<file path="config.mk">
export PLATFORM = asap7
export DESIGN_NAME = acc_rmw_ctrl
export DESIGN_NICKNAME = d
export VERILOG_FILES = /design/src/rtl/acc_rmw_ctrl_pkg.sv /design/src/rtl/acc_rmw_ctrl_fwd_inc.sv /design/src/rtl/acc_rmw_ctrl.sv
export SDC_FILE = /design/constraint.sdc
export NUM_CORES = 1
export LEC_CHECK = 0
export ABC_AREA = 0
export BUFFER_PORTS_ARGS = -buffer_cell BUFx2_ASAP7_75t_R
export CORE_MARGIN = 1
export CORE_UTILIZATION = 40
export CORNER = TC
export CTS_CLUSTER_DIAMETER = 40
export DETAILED_ROUTE_END_ITERATION = 10
export GPL_ROUTABILITY_DRIVEN = 0
export GPL_TIMING_DRIVEN = 0
export SYNTH_ARGS = -nofsm -noshare
export SYNTH_HDL_FRONTEND = slang
export SYNTH_SLANG_ARGS = --single-unit
</file>
<file path="constraint.sdc">
# times in ps, capacitances in fF
create_clock -name clk -period 425 [get_ports clk]
set_clock_uncertainty 5 [all_clocks]
set_input_delay 63.75 -clock clk [delete_from_list [all_inputs] [get_ports clk]]
set_output_delay 63.75 -clock clk [all_outputs]
set_load 10 [all_outputs]
</file>
<file path="src/rtl/acc_rmw_ctrl_pkg.sv">
// Shared types and default sizes for the histogram read-modify-write controller.
// Latency: none (declarations only); backpressure: n/a.
package acc_rmw_ctrl_pkg;

  localparam int DEF_BIT_ADDR_ACC = 19;
  localparam int DEF_BIT_BIN      = 10;

  typedef enum logic [1:0] {
    ST_CLEAR = 2'd0,
    ST_RUN   = 2'd1,
    ST_DRAIN = 2'd2
  } state_t;

endpackage

</file>
<file path="src/rtl/acc_rmw_ctrl_fwd_inc.sv">
// Picks the freshest count for a bin (W, then W2, then RAM) and saturating-increments it.
// Latency: combinational; backpressure: none.
module acc_fwd_inc
  import acc_rmw_ctrl_pkg::*;
#(
  parameter int BIT_ADDR_ACC = DEF_BIT_ADDR_ACC,
  parameter int BIT_BIN      = DEF_BIT_BIN
) (
  input  logic [BIT_BIN-1:0]      i_s1_bin,
  input  logic [BIT_ADDR_ACC-1:0] i_ram_rdata,
  input  logic                    i_w_vld,
  input  logic [BIT_BIN-1:0]      i_w_bin,
  input  logic [BIT_ADDR_ACC-1:0] i_w_dat,
  input  logic                    i_w2_vld,
  input  logic [BIT_BIN-1:0]      i_w2_bin,
  input  logic [BIT_ADDR_ACC-1:0] i_w2_dat,
  output logic [BIT_ADDR_ACC-1:0] o_new_dat,
  output logic                    o_sat
);

  logic [BIT_ADDR_ACC-1:0] w_old;

  // W is newer than W2, so it wins when both hit the same bin.
  always_comb begin
    w_old = i_ram_rdata;
    if (i_w_vld && (i_w_bin == i_s1_bin)) begin
      w_old = i_w_dat;
    end else if (i_w2_vld && (i_w2_bin == i_s1_bin)) begin
      w_old = i_w2_dat;
    end
  end

  assign o_sat     = &w_old;
  assign o_new_dat = o_sat ? w_old : (w_old + BIT_ADDR_ACC'(1));

endmodule

</file>
<file path="src/rtl/acc_rmw_ctrl.sv">
// Histogram bin counter: read-modify-write over a 1-cycle RAM with clear sweep.
// Latency: accept to RAM write 2 cycles; backpressure: sample_ready low outside RUN or when start_clear.
module acc_rmw_ctrl
  import acc_rmw_ctrl_pkg::*;
#(
  parameter int BIT_ADDR_ACC = DEF_BIT_ADDR_ACC,
  parameter int BIT_BIN      = DEF_BIT_BIN
) (
  input  logic                    clk,
  input  logic                    clr_n,
  input  logic                    start_clear,
  input  logic                    sample_valid,
  input  logic [BIT_BIN-1:0]      sample_bin,
  output logic                    sample_ready,
  output logic                    ram_re,
  output logic [BIT_BIN-1:0]      ram_raddr,
  input  logic [BIT_ADDR_ACC-1:0] ram_rdata,
  output logic                    ram_we,
  output logic [BIT_BIN-1:0]      ram_waddr,
  output logic [BIT_ADDR_ACC-1:0] ram_wdata,
  output logic                    busy,
  output logic                    clear_done,
  output logic                    sat_flag
);

  typedef struct packed {
    logic               vld;
    logic [BIT_BIN-1:0] bin;
  } s1_t;

  typedef struct packed {
    logic                    vld;
    logic [BIT_BIN-1:0]      bin;
    logic [BIT_ADDR_ACC-1:0] dat;
  } wr_t;

  localparam logic [BIT_BIN-1:0] LAST_BIN = '1;

  state_t             r_state;
  logic [BIT_BIN-1:0] r_addr;
  logic               r_clr_act;
  s1_t                r_s1;
  wr_t                r_w;
  wr_t                r_w2;
  logic               r_done;
  logic               r_sat;

  logic                    w_accept;
  logic                    w_sweep;
  logic [BIT_ADDR_ACC-1:0] w_new;
  logic                    w_sat;

  assign sample_ready = (r_state == ST_RUN) && !start_clear;
  assign w_accept     = sample_valid && sample_ready;
  assign ram_re       = w_accept;
  assign ram_raddr    = sample_bin;

  // r_clr_act holds the sweep off for the first cycle out of reset so ram_we stays low in reset.
  assign w_sweep   = (r_state == ST_CLEAR) && r_clr_act;
  assign ram_we    = w_sweep || r_w.vld;
  assign ram_waddr = w_sweep ? r_addr : r_w.bin;
  assign ram_wdata = w_sweep ? '0 : r_w.dat;

  assign busy       = (r_state != ST_RUN);
  assign clear_done = r_done;
  assign sat_flag   = r_sat;

  acc_fwd_inc #(
    .BIT_ADDR_ACC (BIT_ADDR_ACC),
    .BIT_BIN      (BIT_BIN)
  ) u_fwd_inc (
    .i_s1_bin    (r_s1.bin),
    .i_ram_rdata (ram_rdata),
    .i_w_vld     (r_w.vld),
    .i_w_bin     (r_w.bin),
    .i_w_dat     (r_w.dat),
    .i_w2_vld    (r_w2.vld),
    .i_w2_bin    (r_w2.bin),
    .i_w2_dat    (r_w2.dat),
    .o_new_dat   (w_new),
    .o_sat       (w_sat)
  );

  always_ff @(posedge clk or negedge clr_n) begin
    if (!clr_n) begin
      r_state   <= ST_CLEAR;
      r_addr    <= '0;
      r_clr_act <= 1'b0;
      r_s1      <= '0;
      r_w       <= '0;
      r_w2      <= '0;
      r_done    <= 1'b0;
      r_sat     <= 1'b0;
    end else begin
      r_clr_act <= 1'b1;
      r_done    <= 1'b0;
      r_s1.vld  <= w_accept;
      r_s1.bin  <= sample_bin;
      r_w.vld   <= r_s1.vld;
      r_w.bin   <= r_s1.bin;
      r_w.dat   <= w_new;
      r_w2      <= r_w;
      if (r_s1.vld && w_sat) begin
        r_sat <= 1'b1;
      end

      case (r_state)
        ST_RUN: begin
          if (start_clear) begin
            r_state <= ST_DRAIN;
          end
        end
        ST_DRAIN: begin
          if (!r_s1.vld && !r_w.vld) begin
            r_state <= ST_CLEAR;
            r_addr  <= '0;
            r_w2    <= '0;
          end
        end
        ST_CLEAR: begin
          // Zero-writes must never feed the forwarding path.
          r_w  <= '0;
          r_w2 <= '0;
          if (start_clear) begin
            r_addr <= '0;
          end else if (r_clr_act) begin
            if (r_addr == LAST_BIN) begin
              r_state <= ST_RUN;
              r_addr  <= '0;
              r_done  <= 1'b1;
              r_sat   <= 1'b0;
            end else begin
              r_addr <= r_addr + BIT_BIN'(1);
            end
          end
        end
        default: begin
          r_state <= ST_CLEAR;
        end
      endcase
    end
  end

endmodule

</file>
==> flow_metrics.env, run 1 <==
export IMPL_ys_seq_area_share_pct=46.4
export IMPL_clockBufferDepth=2
export IMPL_fmax_mhz=2160
export IMPL_path_max_fanout=7
export IMPL_clock_sinks=86
export IMPL_critical_path_top_delay_family="simple AND/OR/NAND/NOR gates"
export IMPL_rsz0062_at_grt="yes"
export IMPL_yosys_cell_types_count=39
export IMPL_max_slew_margin_pct=74.5
export IMPL_ant_nets=0
export IMPL_dr_wl_m3_um=744
export IMPL_required_ps=479
export IMPL_violations="setup timing"
export IMPL_reg2reg_depth=11
export IMPL_root_buffer="BUFx4"
export IMPL_avgSynthCellArea_um2=0.155
export IMPL_cp_start_kind="flip-flop"
export IMPL_post_route_period_util_pct=109
export IMPL_dp_hpwl_mm=1.13
export IMPL_synthFlopType="DFFASRHQNx1"
export IMPL_layout_commonest_cell="BUFx2"
export IMPL_timing_reg2reg_setup_slack_ps=-37
export IMPL_r2r_start="r_s1[6]"
export IMPL_routed_wl_mm=1.51
export IMPL_drc=0
export IMPL_grt_max_degree=37
export IMPL_grt_total_usage_pct=8.11
export IMPL_first_global_vias=4690
export IMPL_outcome="complete, but fails checks"
export IMPL_die_w_um=15.3
export IMPL_cap_viol_max_count=0
export IMPL_routed_via_count=5012
export IMPL_async_flop_share_pct=100
export IMPL_worst_endpoint_arrival_ps=516
export IMPL_synth_ff_latch_count=86
export IMPL_dr_pass1_iters=4
export IMPL_slowest_delay_ps=75
export IMPL_m4_length_um=122
export IMPL_numCtsBuffers=9
export IMPL_slew_viol_final=0
export IMPL_tritoncts="built"
export IMPL_syn_area_um2=70.3
export IMPL_row_count=48
export IMPL_rr_endpoint="r_w[13]"
export IMPL_worstSkewPairLatency_ps=65
export IMPL_tns_ps=-443
export IMPL_p_leak_nw=65.5
export IMPL_final_area_um2=89.2
export IMPL_hold_violations=0
export IMPL_hold_path_class="in -> async"
export IMPL_fillers=939
export IMPL_n_antenna_cell=0
export IMPL_power_density_mw_per_mm2=3990
export IMPL_vias_per_cell=6.51
export IMPL_netlist_instances=454
export IMPL_final_setup_viol_count=20
export IMPL_cp_slowest_cell="DFFASRHQNx1"
export IMPL_fin_ws_ps=-37.3
export IMPL_io_pins=78
export IMPL_grt_overflow_total=0
export IMPL_final_cell_mix="BUFx2, TIEHIx1, DFFASRHQNx1"
export IMPL_crit_buf_inv=3
export IMPL_cp_end_kind="flip-flop"
export IMPL_worstMarginPinSlew_ps=81.6
export IMPL_place_area_um2=83.3
export IMPL_path_clk_slew_ps=25
export IMPL_min_period_ps=462
export IMPL_start_util_pct=41.1
export IMPL_htreeDepth=3
export IMPL_syn_to_final_growth_pct=27.0
export IMPL_die_area_um2=233
export IMPL_critPathKind="reg -> reg"
export IMPL_wl_per_cell_um=1.96
export IMPL_nNetsFinal=705
export IMPL_drive_above_1_share_pct=41.2
export IMPL_vdd_drop_max_v=0.00123
export IMPL_portBuffers=77
export IMPL_grt_pass1_wl_mm=2.36
export IMPL_wl_m2_um=590
export IMPL_chipHeight_um=15.3
export IMPL_yosys_warnings=1
export IMPL_detail_route_iter0_violations=145
export IMPL_worstPathCellList="XOR2x2, OR4x1, OR3x1, BUFx6f, BUFx6f, OA22x2, OR4x1, OR4x1, BUFx6f, OA211x2, AO221x2"
export IMPL_coreArea_um2=171
[cells in the mapped netlist, drive strengths merged, types with 2 or more instances]
library cell	count	share of area (%)
AND2	26	3.2
AND3	13	1.8
AND4	18	2.6
AO21	24	3.0
AO22	5	0.95
AO221	2	0.44
AOI21	29	4.8
AOI22	2	0.42
BUF	34	4.5
DFFASRHQN	86	46
INV	15	0.93
NAND2	16	2.0
NOR2	66	8.2
NOR3	6	1.6
OA21	12	1.7
OA211	4	0.66
OA22	17	3.5
OAI21	5	0.83
OR2	12	1.5
OR3	19	2.4
OR4	14	2.0
XNOR2	3	0.68
XOR2	20	4.6
[where the power goes]
part | switching, mW | total [mW] | internal (mW)
Combinational | 0.0481 | 0.0791 | 0.0309
Clock | 0.0749 | 0.132 | 0.0573
Sequential | 0.00372 | 0.145 | 0.141
[sequential cells by signal, summed over array words and instances (netlist names)]
| signal | count |
|---|---|
| sat_flag | 1 |
| r_w2 | 30 |
| r_addr | 10 |
| r_w | 30 |
| r_clr_act | 1 |
| r_state | 2 |
| r_s1 | 11 |
| clear_done | 1 |
[repair_timing]
item                       4_1_cts  5_1_grt
hold buffers                    11        0
hold endpoints to repair        27        0
setup endpoints to repair       31       31
pin swaps                       20       12
gates resized for setup         15        3
cloned                           1        1
setup buffers                   19       12
[area by class of cell]
| type | instances | area (um^2) | share of cell area (%) |
|---|---|---|---|
| repair buffers | 122 | 10.2 | 11.4 |
| flip-flops and latches | 86 | 32.6 | 36.5 |
| plain buffers | 32 | 3.11 | 3.48 |
| clock buffers | 12 | 1.34 | 1.50 |
| tie cells | 87 | 3.81 | 4.26 |
| well taps | 96 | 2.80 | 3.14 |
| inverters | 15 | 0.700 | 0.784 |
| clock inverters | 1 | 0.0875 | 0.0980 |
| multi-input cells | 319 | 34.6 | 38.8 |
[metrics by stage]
step	power, mW	std cells	worst slack [ps]	utilization (%)	hold slack, ps
finish	0.356	770	-37.3	52.3	7.57
global route	0.369	770	-47.2	52.3	4.86
CTS	0.359	758	-40.9	51.5	5.99
detailed placement	0.224	715	-47.9	48.8	61.6
global placement	0.222	713	-46.9	48.4	60.8
floorplan	0.203	540	-20.4	-	37.6
[layer usage]
metal | up-vias | GRT usage (%) | share of wire, %
M7 | - | 0 | 0
M6 | 0 | 0 | 0
M5 | 0 | 2.90 | 3.6
M4 | 56 | 2.16 | 8.1
M3 | 252 | 16.3 | 49
M2 | 2797 | 18.3 | 39
M1 | 1907 | - | -
[worst max-delay path by stage]
stage                  from       to  slack [ps]  cells after the start
floorplan           r_s1[1]  r_w[13]         -20                     12
global placement    r_w[20]  r_w[13]         -47                     10
detailed placement  r_s1[5]  r_w[13]         -48                     11
CTS                 r_s1[5]  r_w[14]         -41                     10
global route        r_s1[5]  r_w[13]         -47                     11
finish              r_s1[6]  r_w[13]         -37                     11
[cells by family after synthesis]
family / after synthesis / synth area share [%]
compound gates: 103 / 17.2
simple gates: 192 / 25.6
flops: 86 / 46.4
xor+xnor: 23 / 5.27
other cells: 1 / 0.0623
buf+inv: 49 / 5.42
Note: power is estimated with default switching activity, not from simulation.
==> inputs of run 2 (changes only) <==
--- a/config.mk
+++ b/config.mk
@@ -5,7 +5,7 @@
 export SDC_FILE = /design/constraint.sdc
 export NUM_CORES = 1
 export LEC_CHECK = 0
-export ABC_AREA = 0
+export ABC_AREA = 1
 export BUFFER_PORTS_ARGS = -buffer_cell BUFx2_ASAP7_75t_R
 export CORE_MARGIN = 1
 export CORE_UTILIZATION = 40
==> run 2 against run 1 <==
  * The flow still finishes with violations (setup timing)
  * Worst hold slack worse by 2.0 ps
  * Sequential share of layout area shrank 1.6 points
  * Via count rose by 0.62%
  * Sequential power barely moved
  * Largest cell class unchanged
==> flow_metrics.env, run 2 <==
export IMPL_routed_wl_mm=1.50
export IMPL_yosysTopAreaCell="DFFASRHQNx1"
export IMPL_synth_top_cell_area_share_pct=45.6
export IMPL_outcome="complete, but fails checks"
export IMPL_yosys_cell_types_count=32
export IMPL_start_util_pct=40.6
export IMPL_nNetsFinal=774
export IMPL_synthTopCellsByArea="DFFASRHQNx1, NOR2x1, AOI21x1, NAND2x1, INVx1"
export IMPL_routed_via_count=5043
export IMPL_ys_seq_area_share_pct=45.6
export IMPL_worstSkewPairLatency_ps=67
export IMPL_whs_ps=5.52
export IMPL_tritoncts="built"
export IMPL_vias_per_cell=5.98
export IMPL_violations="setup timing"
export IMPL_max_slew_margin_pct=73.5
export IMPL_fmax_mhz=2300
export IMPL_dp_hpwl_mm=1.11
export IMPL_synthFlopType="DFFASRHQNx1"
export IMPL_place_area_um2=84.6
export IMPL_yosys_warnings=1
export IMPL_yosys_top_cells_count="NOR2x1, DFFASRHQNx1, AOI21x1"
export IMPL_clock_sinks=86
export IMPL_wl_per_cell_um=1.78
export IMPL_avgSynthCellArea_um2=0.144
export IMPL_slowest_delay_ps=69
export IMPL_die_w_um=15.4
export IMPL_synth_ff_latch_count=86
export IMPL_grt_pass1_wl_mm=2.37
export IMPL_drive_above_1_share_pct=36.5
export IMPL_hold_violations=0
export IMPL_root_buffer="BUFx4"
export IMPL_portBuffers=77
export IMPL_clockBufferDepth=2
export IMPL_die_area_um2=236
export IMPL_fillers=932
export IMPL_chipHeight_um=15.4
export IMPL_drc=0
export IMPL_coreArea_um2=176
export IMPL_critical_path_top_delay_family="simple AND/OR/NAND/NOR gates"
export IMPL_io_pins=78
export IMPL_dr_pass1_iters=4
export IMPL_top_regs="r_w2: 30 flops, r_w: 30 flops, r_s1: 11 flops"
export IMPL_first_global_vias=4814
export IMPL_power_density_mw_per_mm2=3870
export IMPL_cap_viol_max_count=0
export IMPL_rsz0062_at_grt="yes"
export IMPL_row_count=49
export IMPL_numCtsBuffers=9
export IMPL_crit_buf_inv=4
export IMPL_grt_max_degree=43
export IMPL_n_antenna_cell=0
export IMPL_grt_overflow_total=0
export IMPL_worstMarginPinSlew_ps=84.8
export IMPL_async_flop_share_pct=100
export IMPL_layout_commonest_cell="BUFx2"
export IMPL_dp_cells=759
export IMPL_path_max_fanout=7
export IMPL_fin_ws_ps=-10.4
export IMPL_cp_start_kind="flip-flop"
export IMPL_worstPathCellList="BUFx3, XNOR2x1, NAND2x1, NOR2x1, NAND2x1, NOR2x1, BUFx6f, BUFx12f, AND2x4, AOI21x1, NAND2x1, NOR2x2, NAND2x2, BUFx6f, OR4x1, AOI21x1"
export IMPL_post_route_period_util_pct=102
export IMPL_ant_nets=0
export IMPL_p_leak_nw=69.7
export IMPL_grt_total_usage_pct=8.13
export IMPL_syn_to_final_growth_pct=30.6
export IMPL_final_cell_mix="BUFx2, NOR2x1, TIEHIx1"
export IMPL_worst_endpoint_arrival_ps=477
export IMPL_path_clk_slew_ps=30
export IMPL_critPathKind="reg -> reg"
export IMPL_layoutNonFillerInstCount=844
export IMPL_htreeDepth=3
export IMPL_min_period_ps=435
export IMPL_detail_route_iter0_violations=82
export IMPL_cp_slowest_cell="DFFASRHQNx1"
export IMPL_final_setup_viol_count=18
export IMPL_final_util_pct=53.0
export IMPL_slew_viol_final=0
export IMPL_crit_top_cell="NAND2x1"
export IMPL_regArea_um2=32.6
export IMPL_final_area_um2=93.4
export IMPL_required_ps=466
export IMPL_yosysMostFrequentCell="NOR2x1"
export IMPL_hold_path_class="in -> reg"
export IMPL_syn_area_um2=71.6
export IMPL_vdd_drop_max_v=0.00159
export IMPL_multi_input_comb_area_um2=35.0
export IMPL_cp_end_kind="flip-flop"
export IMPL_netlist_instances=496
## run 2: cell count changes after synthesis, sizes merged, moves of 5 or more
cell,delta
XNOR2,+13
OR2,-8
XOR2,-12
OR4,-12
NOR2,+39
BUF,-7
AOI21,+22
AND4,-14
OA22,-17
AO22,-5
OR3,-9
INV,+37
NAND2,+27
## run 2: layout make-up
class                   count  share of cell area (%)
multi-input cells         331                    37.4
flip-flops and latches     86                    34.9
repair buffers            147                    13.6
tie cells                  87                    4.07
well taps                  98                    3.06
plain buffers              27                    2.75
inverters                  52                    2.51
clock buffers               9                   0.983
clock inverters             7                   0.765
## run 2: final timing paths
| check | slack [ps] | startpoint | cells past startpoint | endpoint |
|---|---|---|---|---|
| setup reg to reg | -10 | r_s1[2] | 16 | r_w[18] |
| max in group asynchronous | 351 | clr_n | 3 | r_addr[8] |
| hold reg to reg | 52 | sat_flag | 1 | sat_flag |
| setup / recovery | -10 | r_s1[2] | 16 | r_w[18] |
| min in group asynchronous | 18 | clr_n | 3 | r_w2[10] |
| hold / removal | 6 | sample_bin[4] | 2 | r_s1[4] |
## run 2: routing by layer
| layer | track usage [%] | up-vias | wire length (um) |
|---|---|---|---|
| M1 | - | 1948 | - |
| M2 | 17.8 | 2811 | 585 |
| M3 | 16.7 | 232 | 760 |
| M4 | 2.33 | 52 | 106 |
| M5 | 2.82 | 0 | 49 |
| M6 | 0 | 0 | 0 |
| M7 | 0 | - | 0 |
## run 2: where the power goes
| part | total (mW) | switching [mW] | internal (mW) |
|---|---|---|---|
| Clock | 0.143 | 0.0950 | 0.0484 |
| Combinational | 0.0754 | 0.0448 | 0.0305 |
| Sequential | 0.143 | 0.00308 | 0.140 |
## run 2: timing repair
action	in CTS	in global routing
endpoints found under the hold margin	18	4
setup buffers	32	17
gates cloned	4	0
resized for setup	18	3
endpoints found under the setup margin	20	30
pin swaps	33	26
hold buffers	12	4
## run 2: cells by family after synthesis
family / Yosys count / share of synthesized area (%)
and+or+nand+nor: 209 / 27.3
AOI/OAI and AO/OA: 97 / 15.0
DFF: 86 / 45.6
buffers and inverters: 79 / 6.50
xor gates and xnor gates: 24 / 5.50
other: 1 / 0.0611
## run 2: per-stage QoR
step           TNS, ps  total power [mW]  setup WS, ps
6_report         -95.7             0.362         -10.4
5_1_grt           -459             0.376         -28.7
4_1_cts          -93.3             0.361         -9.87
3_5_place_dp      -348             0.213         -39.0
3_3_place_gp      -303             0.210         -35.8
2_1_floorplan        0             0.194          12.1
==> inputs of run 3 (changes only) <==
--- a/config.mk
+++ b/config.mk
@@ -5,8 +5,8 @@
 export SDC_FILE = /design/constraint.sdc
 export NUM_CORES = 1
 export LEC_CHECK = 0
-export ABC_AREA = 1
-export BUFFER_PORTS_ARGS = -buffer_cell BUFx2_ASAP7_75t_R
+export ABC_CLOCK_PERIOD_IN_PS = 425
+export BUFFER_PORTS_ARGS = -buffer_cell BUFx3_ASAP7_75t_R
 export CORE_MARGIN = 1
 export CORE_UTILIZATION = 40
 export CORNER = TC
==> run 3 against run 2 <==
  * The flow still finishes with violations (setup timing)
  * Non-clock buffer count shrank 14
  * Via count rose by 2.6%
  * Critical path depth is 5 lower
  * Clock power shrank 8%
  * Register-to-register slack worse by 26 ps
  * Sequential power hardly changed
  * Total power fell by 0.73%
  * First-iteration DRC count rose by 40%
  * Critical path type unchanged
  * Critical endpoint is now r_w[14]
  * Highest routed layer unchanged
==> flow_metrics.env, run 3 (synthesis gave the netlist of run 1 again) <==
export IMPL_finalPower_uw=359
export IMPL_clock_sinks=86
export IMPL_final_cell_mix="BUFx3, TIEHIx1, DFFASRHQNx1"
export IMPL_m4_length_um=114
export IMPL_routed_wl_mm=1.54
export IMPL_violations="setup timing"
export IMPL_path_clk_slew_ps=25
export IMPL_nNetsFinal=711
export IMPL_chipHeight_um=15.3
export IMPL_n_antenna_cell=0
export IMPL_grt_max_degree=87
export IMPL_max_slew_margin_pct=8.47
export IMPL_dr_pass1_iters=3
export IMPL_vdd_drop_max_v=0.00132
export IMPL_final_setup_viol_count=20
export IMPL_fin_ws_ps=-36.2
export IMPL_place_area_um2=83.7
export IMPL_slew_viol_final=0
export IMPL_wl_m2_um=617
export IMPL_routed_via_count=5173
export IMPL_ant_nets=0
export IMPL_numCtsBuffers=9
export IMPL_required_ps=479
export IMPL_final_area_um2=90.6
export IMPL_r2r_start="r_s1[6]"
export IMPL_worst_endpoint_arrival_ps=515
export IMPL_syn_to_final_growth_pct=28.9
export IMPL_grt_pass1_wl_mm=2.39
export IMPL_rr_endpoint="r_w[14]"
export IMPL_p_leak_nw=69.2
export IMPL_wl_per_cell_um=1.98
export IMPL_die_w_um=15.3
export IMPL_grt_total_usage_pct=8.23
export IMPL_first_global_vias=4749
export IMPL_worstMarginPinSlew_ps=293
export IMPL_top_regs="r_w2: 30 flops, r_w: 30 flops, r_s1: 11 flops"
export IMPL_drc=0
export IMPL_critPathLaunch="r_s1[6]"
export IMPL_dr_wl_m3_um=756
export IMPL_outcome="complete, but fails checks"
export IMPL_clockBufferDepth=2
export IMPL_vias_per_cell=6.65
export IMPL_pre_cts_slack_ps=-50.7
export IMPL_fmax_mhz=2170
export IMPL_portBuffers=77
export IMPL_drive_above_1_share_pct=41.9
export IMPL_critPathKind="reg -> reg"
export IMPL_row_count=48
export IMPL_cp_end_kind="flip-flop"
export IMPL_detail_route_iter0_violations=115
export IMPL_final_util_pct=53.0
export IMPL_tns_ps=-400
export IMPL_htreeDepth=3
export IMPL_power_density_mw_per_mm2=3970
export IMPL_top_layer="M5"
export IMPL_start_util_pct=41.1
export IMPL_hold_path_class="in -> reg"
export IMPL_reg2reg_depth=11
export IMPL_rsz0062_at_grt="yes"
export IMPL_path_max_fanout=10
export IMPL_hold_start="sample_bin[7]"
export IMPL_tritoncts="built"
export IMPL_cap_viol_max_count=0
export IMPL_dp_hpwl_mm=1.11
export IMPL_die_area_um2=233
export IMPL_min_period_ps=461
export IMPL_hold_violations=0
export IMPL_grt_overflow_total=0
export IMPL_cp_start_kind="flip-flop"
export IMPL_fillers=941
export IMPL_coreArea_um2=171
export IMPL_layout_commonest_cell="BUFx3"
export IMPL_root_buffer="BUFx4"
export IMPL_io_pins=78
export IMPL_cp_endpoint="r_w[14]"
export IMPL_post_route_period_util_pct=109
export IMPL_timing_reg2reg_setup_slack_ps=-36
export IMPL_worstSkewPairLatency_ps=64
run 3: per-layer routing:
layer | GRT usage [%] | vias to the layer above
M2 | 18.9 | 2905
M3 | 16.7 | 294
M4 | 1.92 | 52
M7 | 0 | -
M1 | - | 1922
M5 | 2.66 | 0
M6 | 0 | 0
run 3: worst max-delay path, stage by stage, from the launching register on:
cell	delay (ps)
DFFASRHQNx1	76
XOR2x2	40
OR4x1	23
BUFx6f	20
NOR3x2	25
BUFx4f	34
AO21x1	24
OA22x2	32
OR4x2	58
OR3x2	50
OA211x2	35
OR3x1	29
run 3: repair_timing:
| item | CTS | global route |
|---|---|---|
| setup endpoints to repair | 31 | 31 |
| hold buffers | 10 | 0 |
| resized for setup | 13 | 4 |
| cloned | 1 | 1 |
| pin swaps | 21 | 19 |
| setup buffers | 23 | 16 |
| endpoints found under the hold margin | 10 | 0 |
run 3: per-stage QoR:
step	cells	hold slack [ps]
floorplan	540	37.6
detailed placement	713	60.7
global placement	713	59.4
CTS	761	6.79
finish	778	8.61
global route	778	3.91
run 3: power breakdown:
part	internal [mW]	switching, mW
Combinational	0.0337	0.0485
Clock	0.0561	0.0758
Sequential	0.141	0.00378
run 3: layout make-up:
type | instances | area [um^2] | area share [%]
timing repair buffer | 127 | 11.2 | 12.4
tie | 87 | 3.81 | 4.20
clock inverter | 1 | 0.0729 | 0.0805
buffer | 33 | 3.37 | 3.72
clock buffer | 14 | 1.39 | 1.53
sequential | 86 | 32.6 | 36.0
tap | 96 | 2.80 | 3.09
inverter | 15 | 0.700 | 0.773
multi-input combinational | 319 | 34.6 | 38.2
run 3: how the worst min path moves through the flow:
stage / to / slack (ps) / cells past startpoint
2_1_floorplan: clear_done / 38 / 0
3_3_place_gp: r_w2[18] / 59 / 1
3_5_place_dp: r_w2[3] / 61 / 1
4_1_cts: r_s1[7] / 7 / 2
5_1_grt: r_s1[7] / 4 / 2
6_report: r_s1[7] / 9 / 2
